**config.mk**
```make
export PLATFORM = ihp-sg13g2
export DESIGN_NAME = uart_brg_sched
export DESIGN_NICKNAME = d
export VERILOG_FILES = /design/src/rtl/uart_brg_sched.sv
export SDC_FILE = /design/constraint.sdc
export NUM_CORES = 1
export LEC_CHECK = 0
export ABC_AREA = 1
export BUFFER_PORTS_ARGS = -buffer_cell sg13g2_buf_2
export CAP_MARGIN = 25
export CORE_ASPECT_RATIO = 1.25
export CORE_MARGIN = 20
export CORE_UTILIZATION = 48
export DETAILED_ROUTE_END_ITERATION = 7
export PLACE_DENSITY = 0.71
export SYNTH_ARGS = -nofsm -noshare
export SYNTH_HDL_FRONTEND = slang
export SYNTH_SLANG_ARGS = --single-unit
export TNS_END_PERCENT = 100
```
**constraint.sdc**
```tcl
create_clock -name clk -period 12.7 [get_ports clk]
set_clock_uncertainty 0.2 [all_clocks]
set_input_delay 2.54 -clock clk [delete_from_list [all_inputs] [get_ports clk]]
set_output_delay 2.54 -clock clk [all_outputs]
set_load 0.005 [all_outputs]
```
**src/rtl/uart_brg_sched.sv**
```systemverilog
// Per-line baud-rate scheduler for an 8-line UART: holds speed/enable per line and
// runs one 16x clock-enable divider per line with glitch-free speed changes.
module uart_brg_sched #(
  parameter int CLKFRQ = 50000000,
  parameter int CLKDIV = 16,
  parameter int CNTW   = 20
) (
  input  logic       clk,
  input  logic       rst,
  input  logic       lprWR,
  input  logic [2:0] lprLINE,
  input  logic [2:0] lprSPEED,
  input  logic       lprENA,
  output logic       lprACK,
  output logic [7:0] brgCLKEN,
  output logic [7:0] brgPEND
);

  localparam logic [CNTW-1:0] DIV0 = CNTW'(CLKFRQ / CLKDIV / 1200);
  localparam logic [CNTW-1:0] DIV1 = CNTW'(CLKFRQ / CLKDIV / 2400);
  localparam logic [CNTW-1:0] DIV2 = CNTW'(CLKFRQ / CLKDIV / 4800);
  localparam logic [CNTW-1:0] DIV3 = CNTW'(CLKFRQ / CLKDIV / 9600);
  localparam logic [CNTW-1:0] DIV4 = CNTW'(CLKFRQ / CLKDIV / 19200);
  localparam logic [CNTW-1:0] DIV5 = CNTW'(CLKFRQ / CLKDIV / 38400);
  localparam logic [CNTW-1:0] DIV6 = CNTW'(CLKFRQ / CLKDIV / 57600);
  localparam logic [CNTW-1:0] DIV7 = CNTW'(CLKFRQ / CLKDIV / 115200);

  function automatic logic [CNTW-1:0] div_of(input logic [2:0] code);
    logic [CNTW-1:0] d;
    case (code)
      3'd0:    d = DIV0;
      3'd1:    d = DIV1;
      3'd2:    d = DIV2;
      3'd3:    d = DIV3;
      3'd4:    d = DIV4;
      3'd5:    d = DIV5;
      3'd6:    d = DIV6;
      3'd7:    d = DIV7;
      default: d = DIV0;
    endcase
    return d;
  endfunction

  logic [7:0]      ena;
  logic [7:0]      pend;
  logic [7:0]      clken;
  logic [2:0]      spd   [8];
  logic [2:0]      nspd  [8];
  logic [CNTW-1:0] cnt   [8];
  logic [7:0]      wr_hit;
  logic [2:0]      use_spd [8];

  // Decode the targeted line and pick the speed a reload would apply.
  always_comb begin
    for (int i = 0; i < 8; i++) begin
      wr_hit[i]  = lprWR && (lprLINE == 3'(i));
      use_spd[i] = pend[i] ? nspd[i] : spd[i];
    end
  end

  // Per-line dividers plus the LPR write path; a disable write overrides the run rule.
  always_ff @(posedge clk or posedge rst) begin
    if (rst) begin
      lprACK <= 1'b0;
      ena    <= 8'h00;
      pend   <= 8'h00;
      clken  <= 8'h00;
      for (int i = 0; i < 8; i++) begin
        spd[i]  <= 3'd0;
        nspd[i] <= 3'd0;
        cnt[i]  <= '0;
      end
    end else begin
      lprACK <= lprWR;
      for (int i = 0; i < 8; i++) begin
        if (wr_hit[i] && !lprENA) begin
          ena[i]   <= 1'b0;
          cnt[i]   <= '0;
          clken[i] <= 1'b0;
          spd[i]   <= lprSPEED;
          pend[i]  <= 1'b0;
        end else begin
          if (ena[i]) begin
            if (cnt[i] == '0) begin
              cnt[i]   <= div_of(use_spd[i]);
              spd[i]   <= use_spd[i];
              pend[i]  <= 1'b0;
              clken[i] <= 1'b1;
            end else begin
              cnt[i]   <= cnt[i] - CNTW'(1);
              clken[i] <= 1'b0;
            end
          end else begin
            cnt[i]   <= '0;
            clken[i] <= 1'b0;
            pend[i]  <= 1'b0;
          end
          // An enable write lands after the run rule, so a same-edge reload keeps the new speed pending.
          if (wr_hit[i]) begin
            ena[i]  <= 1'b1;
            nspd[i] <= lprSPEED;
            pend[i] <= 1'b1;
          end
        end
      end
    end
  end

  assign brgCLKEN = clken;
  assign brgPEND  = pend;

endmodule

```
* Word level (Yosys, flattened, before mapping) *
Memory sizes are Yosys's and may differ from the RTL's.
Cells that the tools add are included.

operators by class
  add/sub/neg operators = 8
  equality and inequality tests = 15
  muxes and demuxes = 128
  bitwise gates (word level) = 8
  reduce and logical (&&, ||, !) cells = 66

operator list
  cell                                                                   number
  20-bit two-way mux                                                     24
  20-bit zero test                                                       8
  20-bit by 1-bit subtractor with 20-bit output (second input constant)  8
  3-bit two-way mux                                                      32
  1-bit two-way mux                                                      72
  2-bit nonzero test                                                     24
  4-bit by 1-bit != test with 1-bit output (second input constant)       8
  2-bit AND reduction                                                    16
  1-bit logical AND                                                      16
  3-bit == test (second input constant)                                  4
  1-bit NOT                                                              8
  3-bit by 2-bit == test with 1-bit output (second input constant)       2
  3-bit by 1-bit == test with 1-bit output (second input constant)       1
  3-bit zero test                                                        1
  1-bit zero test                                                        1

word-level totals
  register bits after elaboration = 233
  memory bits (read-only) = 768
  output and inout port bits = 17
  memories = 8

memories
  memory           depth  width  rd ports  clocked after Yosys merged registers in  write ports  line  source
  (no name shown)  8      12     1         0                                        0            30    case (code)
  (no name shown)  8      12     1         0                                        0            30
  (no name shown)  8      12     1         0                                        0            30
  (no name shown)  8      12     1         0                                        0            30
  (no name shown)  8      12     1         0                                        0            30
  (no name shown)  8      12     1         0                                        0            30
  2 more memories  --     --     --        --                                       --           --

* Longest topological paths before layout *
Gate-level depths: netlist of the first run.

  depth in word-level cells = 5
  mapped depth = 18
  gate-level depth less buffers = 17

* Worst setup path before layout of the first run *
No wires, ideal clock.

  kind = input -> register
  start = input port lprWR
  end = register cnt[125] (netlist bit)
  library setup time = 0.123 ns
  arrival = 3.574 ns
  required time = 12.377 ns
  setup slack = 8.803 ns
  stages = 10
  path buffers = 2
  path through = nor2b_1 > inv_1 > nor3_1 > inv_1 > nor2_1 > nor2_1 > nand2_1 > buf_4 > buf_4 > a21oi_1

between the ends
  word-level cells in the longest chain between the ends = 3

RTL lines
  element                         line  source
  start: declaration              10    input logic lprWR,
  1-bit logical AND               56    wr_hit[i] = lprWR && (lprLINE == 3'(i));
  1-bit logical AND               76    if (wr_hit[i] && !lprENA) begin
  20-bit two-way mux              76
  end signal: indexed assignment  85    cnt[i] <= div_of(use_spd[i]);
  end signal: indexed assignment  90    cnt[i] <= cnt[i] - CNTW'(1);
  end: declaration                49    logic [CNTW-1:0] cnt [8];

No other way between the ends.
A chain may end at the register's enable or synchronous reset.

* Final worst setup path of the first run *
  start = input port lprWR
  end = register cnt[124] (netlist bit)

Same word-level chain as after synthesis.

==> impl_metrics.toml, run 1 <==
[worst_setup_path]
end_kind = "flop"
r2r_end = "cnt[124]"
required_ps = 12650
reg2reg_depth = 12
path_max_fanout = 8
worst-setup-path-type = "input pin to flop"
start_kind = "input pin"
rr_startpoint = "cnt[120]"
critPathArrivalTime_ps = 4210
rrSetupSlack_ps = 9950

[detailed_routing]
wl_per_cell_um = 21.5
firstDrtPassIters = 5
dr_total_vias = 9238
via_per_inst = 6.01
antenna_left = 0
postRouteWirelength_um = 33100
drt_drc_violations_left = 0
detail_route.iter0.violations = 393

[power_and_ir_drop]
power.internal_mw = 2.08
power_density_nw_per_um2 = 121
switching_share_pct = 27.6
switching_power_mw = 0.794
ir_drop_uv = 3280
power_frac_seq_pct = 49.6
clock_power_share_pct = 22.3
combPwrFrac_pct = 28.1
power.static_leakage_nw = 1430

[grt]
antenna_found_initial = 0
grt_pass1_wl_um = 54800
grt_max_degree = 9
grt_usage_pct = 6.94
grt_overflow_total = 0
grt_pass1_vias = 9211

[cts]
cts_root_buf = "buf_8"
clkTransAtPathRegs_ps = 20
cts-buffers-inserted = 39
clock-sinks = 233
cts_resized = 0
cts_setup_buffers = 0
cts_buffer_depth = 3
htree_num_levels = 3
insertion_delay_ps = 290
hold_buffers = 0
cts_tree = "built"

[min_path]
hp-class = "flop to flop"
min_path_cells = 2
whs_endpoint = "nspd[11]"
min-delay-start = "nspd[11]"

[sta]
fin_setup_tns_ps = 0
fmax_mhz = 235
tightest_slew_ps = 366
setup_viol = 0
layout_setup_ws_ps = 8440
hold_viol = 0
drv_fanout = 0
final.min_clock_period_ps = 4260
timing.final.max_slew_violations = 0
finalCritPeriodShare_pct = 33.5
whs_ps = 87.4
slew_headroom_pct = 85.4
rsz0062_at_grt = "no"

[placement]
post_dp_cell_area_um2 = 22000
routabilityCongestion = 0.461
place_ws_ps = 8160
dp_hpwl_um = 24600
numPortBuffers = 26

[synth]
netlist_area_um2 = 21600
syn_area_per_cell_um2 = 15.0
synth-seq-area-share_pct = 52.8
synth_seq_cells = 233
synth_cell_types = 32
syn-instance-count = 1447
synth.net_count = 1457
synth_warnings = 1

[die]
die_h_um = 277
tap-cell-count = 0
ioPinCount = 27
initial_core_util_pct = 48.7
chipWidth_um = 230
core_area_um2 = 44400
die_area_um2 = 63800
num_rows = 62

[cells_and_area]
fill_cells = 2466
post-route-util_pct = 53.3
finalNetCount = 1546
final_area_um2 = 23700
drive_above_1_share_pct = 7.54
n_antenna_cell = 0
area_growth_pct = 9.49

[flow_run]
maxCapViolCount = 0

[run_status]
status = "finished, final reports clean"
## Yosys cell counts, drive strengths merged
cell / count / area share (%)
nand2: 261 / 9.0
dfrbpq: 233 / 53
inv: 178 / 4.5
nor2: 174 / 6.0
o21ai: 135 / 5.7
a21oi: 104 / 4.4
nand2b: 81 / 3.5
nor3: 66 / 3.2
nand3: 59 / 2.5
buf: 37 / 1.5
xnor2: 32 / 2.1
xor2: 28 / 1.9
nor2b: 15 / 0.68
nand4: 10 / 0.50
and2: 9 / 0.38
a21o: 7 / 0.41
a22oi: 6 / 0.30
a221oi: 3 / 0.20
nor4: 3 / 0.20
nand3b: 2 / 0.12
or2: 2 / 0.084
or3: 2 / 0.13
## flip-flops by register name, summed over array words and instances (netlist names)
signal / count
cnt: 160
ena: 8
brgPEND: 8
spd: 24
brgCLKEN: 8
nspd: 24
lprACK: 1
## kinds of logic after synthesis
group | synth area share (%)
AO/OA/AOI/OAI | 10.9
XOR/XNOR | 4.03
buffers and inverters | 6.00
flip-flops | 52.8
AND/OR/NAND/NOR | 26.3
## stage by stage
| stage | std cells | power [mW] |
|---|---|---|
| detailed placement | 1495 | 2.24 |
| finish | 1538 | 2.87 |
| global route | 1538 | 3.04 |
| global placement | 1495 | 2.21 |
| floorplan | 1447 | 2.08 |
| CTS | 1538 | 2.89 |
## metal layers
layer / routed length, µm / share of wire, % / global-route usage, % / vias up
Metal5: 41 / 0.12 / 0 / -
Metal4: 847 / 2.6 / 0.0136 / 5
Metal3: 13300 / 40 / 10.4 / 150
Metal2: 18900 / 57 / 18.1 / 4069
Metal1: - / - / - / 5014
## critical path, stage by stage
cell and delay [ps]:
buf_2 60, nor2b_1 190, inv_1 100, nor3_1 200, inv_1 90, nor2_1 230
nor2_1 170, nand2_1 150, buf_1 190, buf_1 200, a22oi_1 90
## layout by cell type, fill, tap and decap left out, types with 3 or more instances in the layout
cell type and instances:
a221oi_1 3, o21ai_1 135, xnor2_1 32, nand2_1 249, and2_1 9, nor3_1 52
buf_8 9, a21oi_1 104, nor3_2 14, nand2_2 12, a21o_1 7, nand2b_2 4
nor2_1 163, nor2b_1 12, nor2_2 11, nand3_1 59, buf_1 59, nor2b_2 3
a22oi_1 6, inv_1 177, nand2b_1 77, buf_16 33, nand4_1 10, xor2_1 28
buf_2 26, dfrbpq_1 233
## cell type report
type                       instances  area [µm²]  area share (%)
sequential                       233       11400            48.2
multi-input combinational        999        8920            37.7
clock buffer                      42        1710            7.22
inverter                         178         973            4.11
timing repair buffer              85         664            2.80
clock inverter                     1        5.44          0.0230
## worst max-delay path by stage
stage               start     endpoint  slack, ps  cells past startpoint
global placement    lprWR     cnt[121]       8220                     11
detailed placement  lprWR     cnt[124]       8160                     11
finish              lprWR     cnt[124]       8440                     11
floorplan             rst  brgCLKEN[0]       5810                      1
CTS                 lprWR     cnt[124]       8480                     11
global route        lprWR     cnt[121]       8260                     11
## power by group through the flow
| stage | Clock [mW] | Sequential (mW) | Combinational (mW) |
|---|---|---|---|
| 2_1_floorplan | 0 | 1.42 | 0.661 |
| 3_3_place_gp | 0 | 1.43 | 0.786 |
| 3_5_place_dp | 0 | 1.43 | 0.803 |
| 4_1_cts | 0.649 | 1.43 | 0.811 |
| 5_1_grt | 0.676 | 1.44 | 0.919 |
| 6_report | 0.642 | 1.42 | 0.808 |
Power figures use the tool's default switching activity.
==> run 2: changes to the inputs <==
Clock period 12.7 ns to 4.25 ns, I/O delays scaled along.
==> impl_metrics.toml, run 2 (synthesis gave the netlist of run 1 again) <==
[worst_setup_path]
end_kind = "flop"
required_ps = 4220
critPathArrivalTime_ps = 2660
start_kind = "flop"
path_max_fanout = 8
worst-setup-path-type = "flop to flop"

[placement]
place_ws_ps = 1460
dp_hpwl_um = 24700
post_dp_cell_area_um2 = 22000
numPortBuffers = 26
routabilityCongestion = 0.461
dp.cells = 1496

[cells_and_area]
reg.largest.list = "cnt (160), nspd (24), spd (24)"
drive_above_1_share_pct = 7.60
post-route-util_pct = 53.3
largest_register = "cnt"
largest_reg_flops = 160
final_common_cell = "nand2_1"
final_area_um2 = 23700
mostFrequentLayoutCells = "nand2_1, dfrbpq_1, inv_1"
finalNonFillerCells = 1539
n_antenna_cell = 0
finalNetCount = 1547
area_growth_pct = 9.53

[cts]
clkTransAtPathRegs_ps = 30
cts_tree = "built"
cts_buffer_depth = 3
cts_resized = 0
clock-sinks = 233
cts_root_buf = "buf_8"
htree_num_levels = 3
hold_buffers = 0
cts-buffers-inserted = 39
insertion_delay_ps = 290
cts_setup_buffers = 0

[sta]
final.min_clock_period_ps = 2690
slew_headroom_pct = 85.5
fin_setup_tns_ps = 0
layout_setup_ws_ps = 1560
drv_fanout = 0
setup_viol = 0
timing.final.max_slew_violations = 0
rsz0062_at_grt = "no"
tightest_slew_ps = 365
fmax_mhz = 371
hold_viol = 0
whs_ps = 78.6
finalCritPeriodShare_pct = 63.4

[power_and_ir_drop]
total_power_mw = 8.60
ir_drop_uv = 5440
power_density_nw_per_um2 = 363
power.static_leakage_nw = 1420

[detailed_routing]
via_per_inst = 6.05
antenna_left = 0
dr_total_vias = 9305
detail_route.iter0.violations = 436
wl_per_cell_um = 21.5
postRouteWirelength_um = 33100
drt_drc_violations_left = 0
firstDrtPassIters = 4

[die]
chipWidth_um = 230
initial_core_util_pct = 48.7
ioPinCount = 27
tap-cell-count = 0
num_rows = 62
die_h_um = 277
core_area_um2 = 44400
die_area_um2 = 63800

[grt]
grt_overflow_total = 0
grt_usage_pct = 6.95
grt_pass1_wl_um = 55000
grt_max_degree = 9
antenna_found_initial = 0
grt_pass1_vias = 9425

[min_path]
hp-class = "flop to flop"

[flow_run]
maxCapViolCount = 0

[run_status]
status = "finished, final reports clean"
run 2: cell types whose count changed in the layout (fill, tap and decap cells not counted), sizes merged:
cell / previous run / this run
buf: 127 / 128
run 2: layout make-up:
type	count	area (µm²)
clock buffers	42	1710
repair buffers	86	671
flip-flops and latches	233	11400
fillers	2482	20700
multi-input cells	999	8920
clock inverters	1	5.44
inverters	178	974
run 2: worst paths after layout:
path | start | slack, ps | depth (start not counted) | end
max | cnt[100] | 1560 | 14 | cnt[110]
min | cnt[99] | 80 | 2 | cnt[99]
max reg2reg | cnt[100] | 1560 | 14 | cnt[110]
min reg2reg | cnt[99] | 80 | 2 | cnt[99]
max in group asynchronous | rst | 2200 | 6 | cnt[59]
min in group asynchronous | rst | 640 | 2 | nspd[12]
run 2: power breakdown:
| part | internal [mW] | switching, mW |
|---|---|---|
| Sequential | 3.99 | 0.258 |
| Clock | 1.28 | 0.638 |
| Combinational | 0.940 | 1.49 |
run 2: worst max-delay path, cell delays in order (launching register included):
cell and delay (ps):
dfrbpq_1 210, nor3_2 150, nand2b_2 90, nor2_2 80, nand2b_2 100, nor2b_2 120
nand3_1 240, nor3_2 180, nand3_1 260, nor3_2 240, nand2_2 190, nand2_2 80
buf_1 170, buf_1 160, o21ai_1 80
run 2: routing by layer:
| layer | wire length, µm | vias up | track usage (%) |
|---|---|---|---|
| Metal3 | 13500 | 114 | 10.4 |
| Metal4 | 643 | 0 | 0 |
| Metal1 | - | 5017 | - |
| Metal2 | 18900 | 4174 | 18.2 |
| Metal5 | 0 | - | 0 |
==> run 3: changes to the inputs <==
Settings changed: ABC_AREA 1 to 0, PLACE_DENSITY 0.71 to 0.74.
Clock period 4.25 ns to 2.3 ns, I/O delays scaled along.
==> impl_metrics.toml, run 3 <==
[run_status]
status = "finished, final reports clean"

[grt]
grt_max_degree = 9
grt_usage_pct = 6.77
grt_pass1_vias = 9094
grt_overflow_total = 0
grt_pass1_wl_um = 55300
antenna_found_initial = 0

[worst_setup_path]
path_max_fanout = 7
critPathCapture = "cnt[123]"
worst-setup-path-type = "flop to flop"
end_kind = "flop"
rrSetupSlack_ps = 470
required_ps = 2250
reg2reg_depth = 6
r2r_end = "cnt[123]"
critPathArrivalTime_ps = 1780
rr_startpoint = "cnt[120]"
start_kind = "flop"
crit_start = "cnt[120]"

[cts]
cts_buffer_depth = 3
clkTransAtPathRegs_ps = 20
clock-sinks = 233
cts_root_buf = "buf_8"
cts_resized = 0
insertion_delay_ps = 290
cts_tree = "built"
cts-buffers-inserted = 39
cts_setup_buffers = 0
hold_buffers = 0
htree_num_levels = 3

[synth]
synth_warnings = 1
synth-seq-area-share_pct = 50.9
syn_area_per_cell_um2 = 17.6
synth_seq_cells = 233
synth-main-ff-cell = "dfrbpq_1"
synth-xor-area-share_pct = 6.28
synthSimpleGateAreaFrac_pct = 21.1
synth_comb_area_leader = "simple AND/OR/NAND/NOR gates"
syn-instance-count = 1277
synth_top_cell_area_share_pct = 50.9
synth.top_cells.by_count = "dfrbpq_1, nor2_1, mux2_1"
synthTopCellsByArea = "dfrbpq_1, mux2_1, nor3_1"
synth_compound_area_share_pct = 8.43
netlist_area_um2 = 22400
synth_area_leader_cell = "dfrbpq_1"
synth_cell_types = 32
synth_mux_area_share_pct = 8.58
synth.most_common_cell = "dfrbpq_1"
synth.net_count = 1287

[detailed_routing]
postRouteWirelength_um = 34100
via_per_inst = 6.74
dr_total_vias = 9098
drt_drc_violations_left = 0
wl_per_cell_um = 25.3
antenna_left = 0
firstDrtPassIters = 4
detail_route.iter0.violations = 455

[sta]
final.min_clock_period_ps = 1830
hold_viol = 0
slew_headroom_pct = 82.8
timing.final.max_slew_violations = 0
drv_fanout = 0
whs_ps = 75.4
fmax_mhz = 548
rsz0062_at_grt = "no"
finalCritPeriodShare_pct = 79.4
tightest_slew_ps = 430
layout_setup_ws_ps = 474
fin_setup_tns_ps = 0
setup_viol = 0

[power_and_ir_drop]
power_frac_seq_pct = 44.2
switching_share_pct = 30.2
combPwrFrac_pct = 36.1
clock_power_share_pct = 19.7
power.static_leakage_nw = 1500
ir_drop_uv = 8610
switching_power_mw = 5.45
power_density_nw_per_um2 = 743
power.internal_mw = 12.6

[die]
num_rows = 63
core_area_um2 = 46000
die_h_um = 282
die_area_um2 = 65700
ioPinCount = 27
initial_core_util_pct = 48.8
chipWidth_um = 233
tap-cell-count = 0

[cells_and_area]
area_growth_pct = 8.35
n_antenna_cell = 0
final_common_cell = "dfrbpq_1"
drive_above_1_share_pct = 6.30
largest_reg_flops = 160
finalNetCount = 1357
fill_cells = 2476
final_area_um2 = 24300
reg.largest.list = "cnt (160), nspd (24), spd (24)"
mostFrequentLayoutCells = "dfrbpq_1, nor2_1, mux2_1, buf_1, nor3_1"
largest_register = "cnt"

[placement]
post_dp_cell_area_um2 = 22600
routabilityCongestion = 0.459
dp_hpwl_um = 25300
place_ws_ps = 383
numPortBuffers = 26

[min_path]
hp-class = "flop to flop"

[flow_run]
maxCapViolCount = 0
==> run 3: area by class of cell <==
cell class | instances | area [µm²] | area share [%]
multi-input combinational | 907 | 9950 | 41.0
timing repair buffer | 137 | 1050 | 4.32
clock inverter | 1 | 5.44 | 0.0224
sequential | 233 | 11400 | 47.0
inverter | 29 | 163 | 0.672
clock buffer | 42 | 1710 | 7.04
==> run 3: worst min-delay path by stage <==
| stage | slack (ps) | depth (start not counted) | endpoint | start |
|---|---|---|---|---|
| detailed placement | 70 | 2 | cnt[159] | cnt[159] |
| floorplan | 50 | 2 | cnt[139] | cnt[139] |
| CTS | 70 | 1 | lprACK | lprWR |
| finish | 80 | 2 | cnt[159] | cnt[159] |
| global placement | 70 | 2 | cnt[159] | cnt[159] |
| global route | 60 | 1 | lprACK | lprWR |
==> run 3: stage by stage <==
stage	power, mW	std cells	util (%)
3_5_place_dp	14.5	1306	49.1
2_1_floorplan	13.4	1277	-
5_1_grt	19.1	1349	52.9
6_report	18.1	1349	52.9
4_1_cts	18.1	1349	52.9
3_3_place_gp	14.3	1306	49.1
==> run 3: power by group through the flow <==
stage               registers [mW]  clock network, mW  logic (mW)
floorplan                     7.82                  0        5.61
global placement              7.99                  0        6.32
detailed placement            8.03                  0        6.42
CTS                           7.99               3.59        6.51
global route                  8.10               3.73        7.25
finish                        7.99               3.55        6.52
==> run 3: critical path, stage by stage (launching register included) <==
cell and delay, ps:
dfrbpq_1 220, nor4_1 390, and3_1 260, nand2_1 190, buf_1 180, a21oi_1 150
a221oi_1 100
==> run 3: kinds of logic (layout without fill, tap and decap cells) <==
group / count (synthesis) / after routing
AO/OA/AOI/OAI: 190 / 190
AND/OR/NAND/NOR: 514 / 514
multiplexers: 106 / 106
XOR/XNOR: 97 / 97
flip-flops: 233 / 233
buffers and inverters: 137 / 209
==> run 3: layer usage <==
metal	routed length [µm]	vias up	global-route usage, %
Metal2	20000	4189	18.7
Metal3	13300	146	9.36
Metal4	836	2	0
Metal5	1	-	0
Metal1	-	4761	-
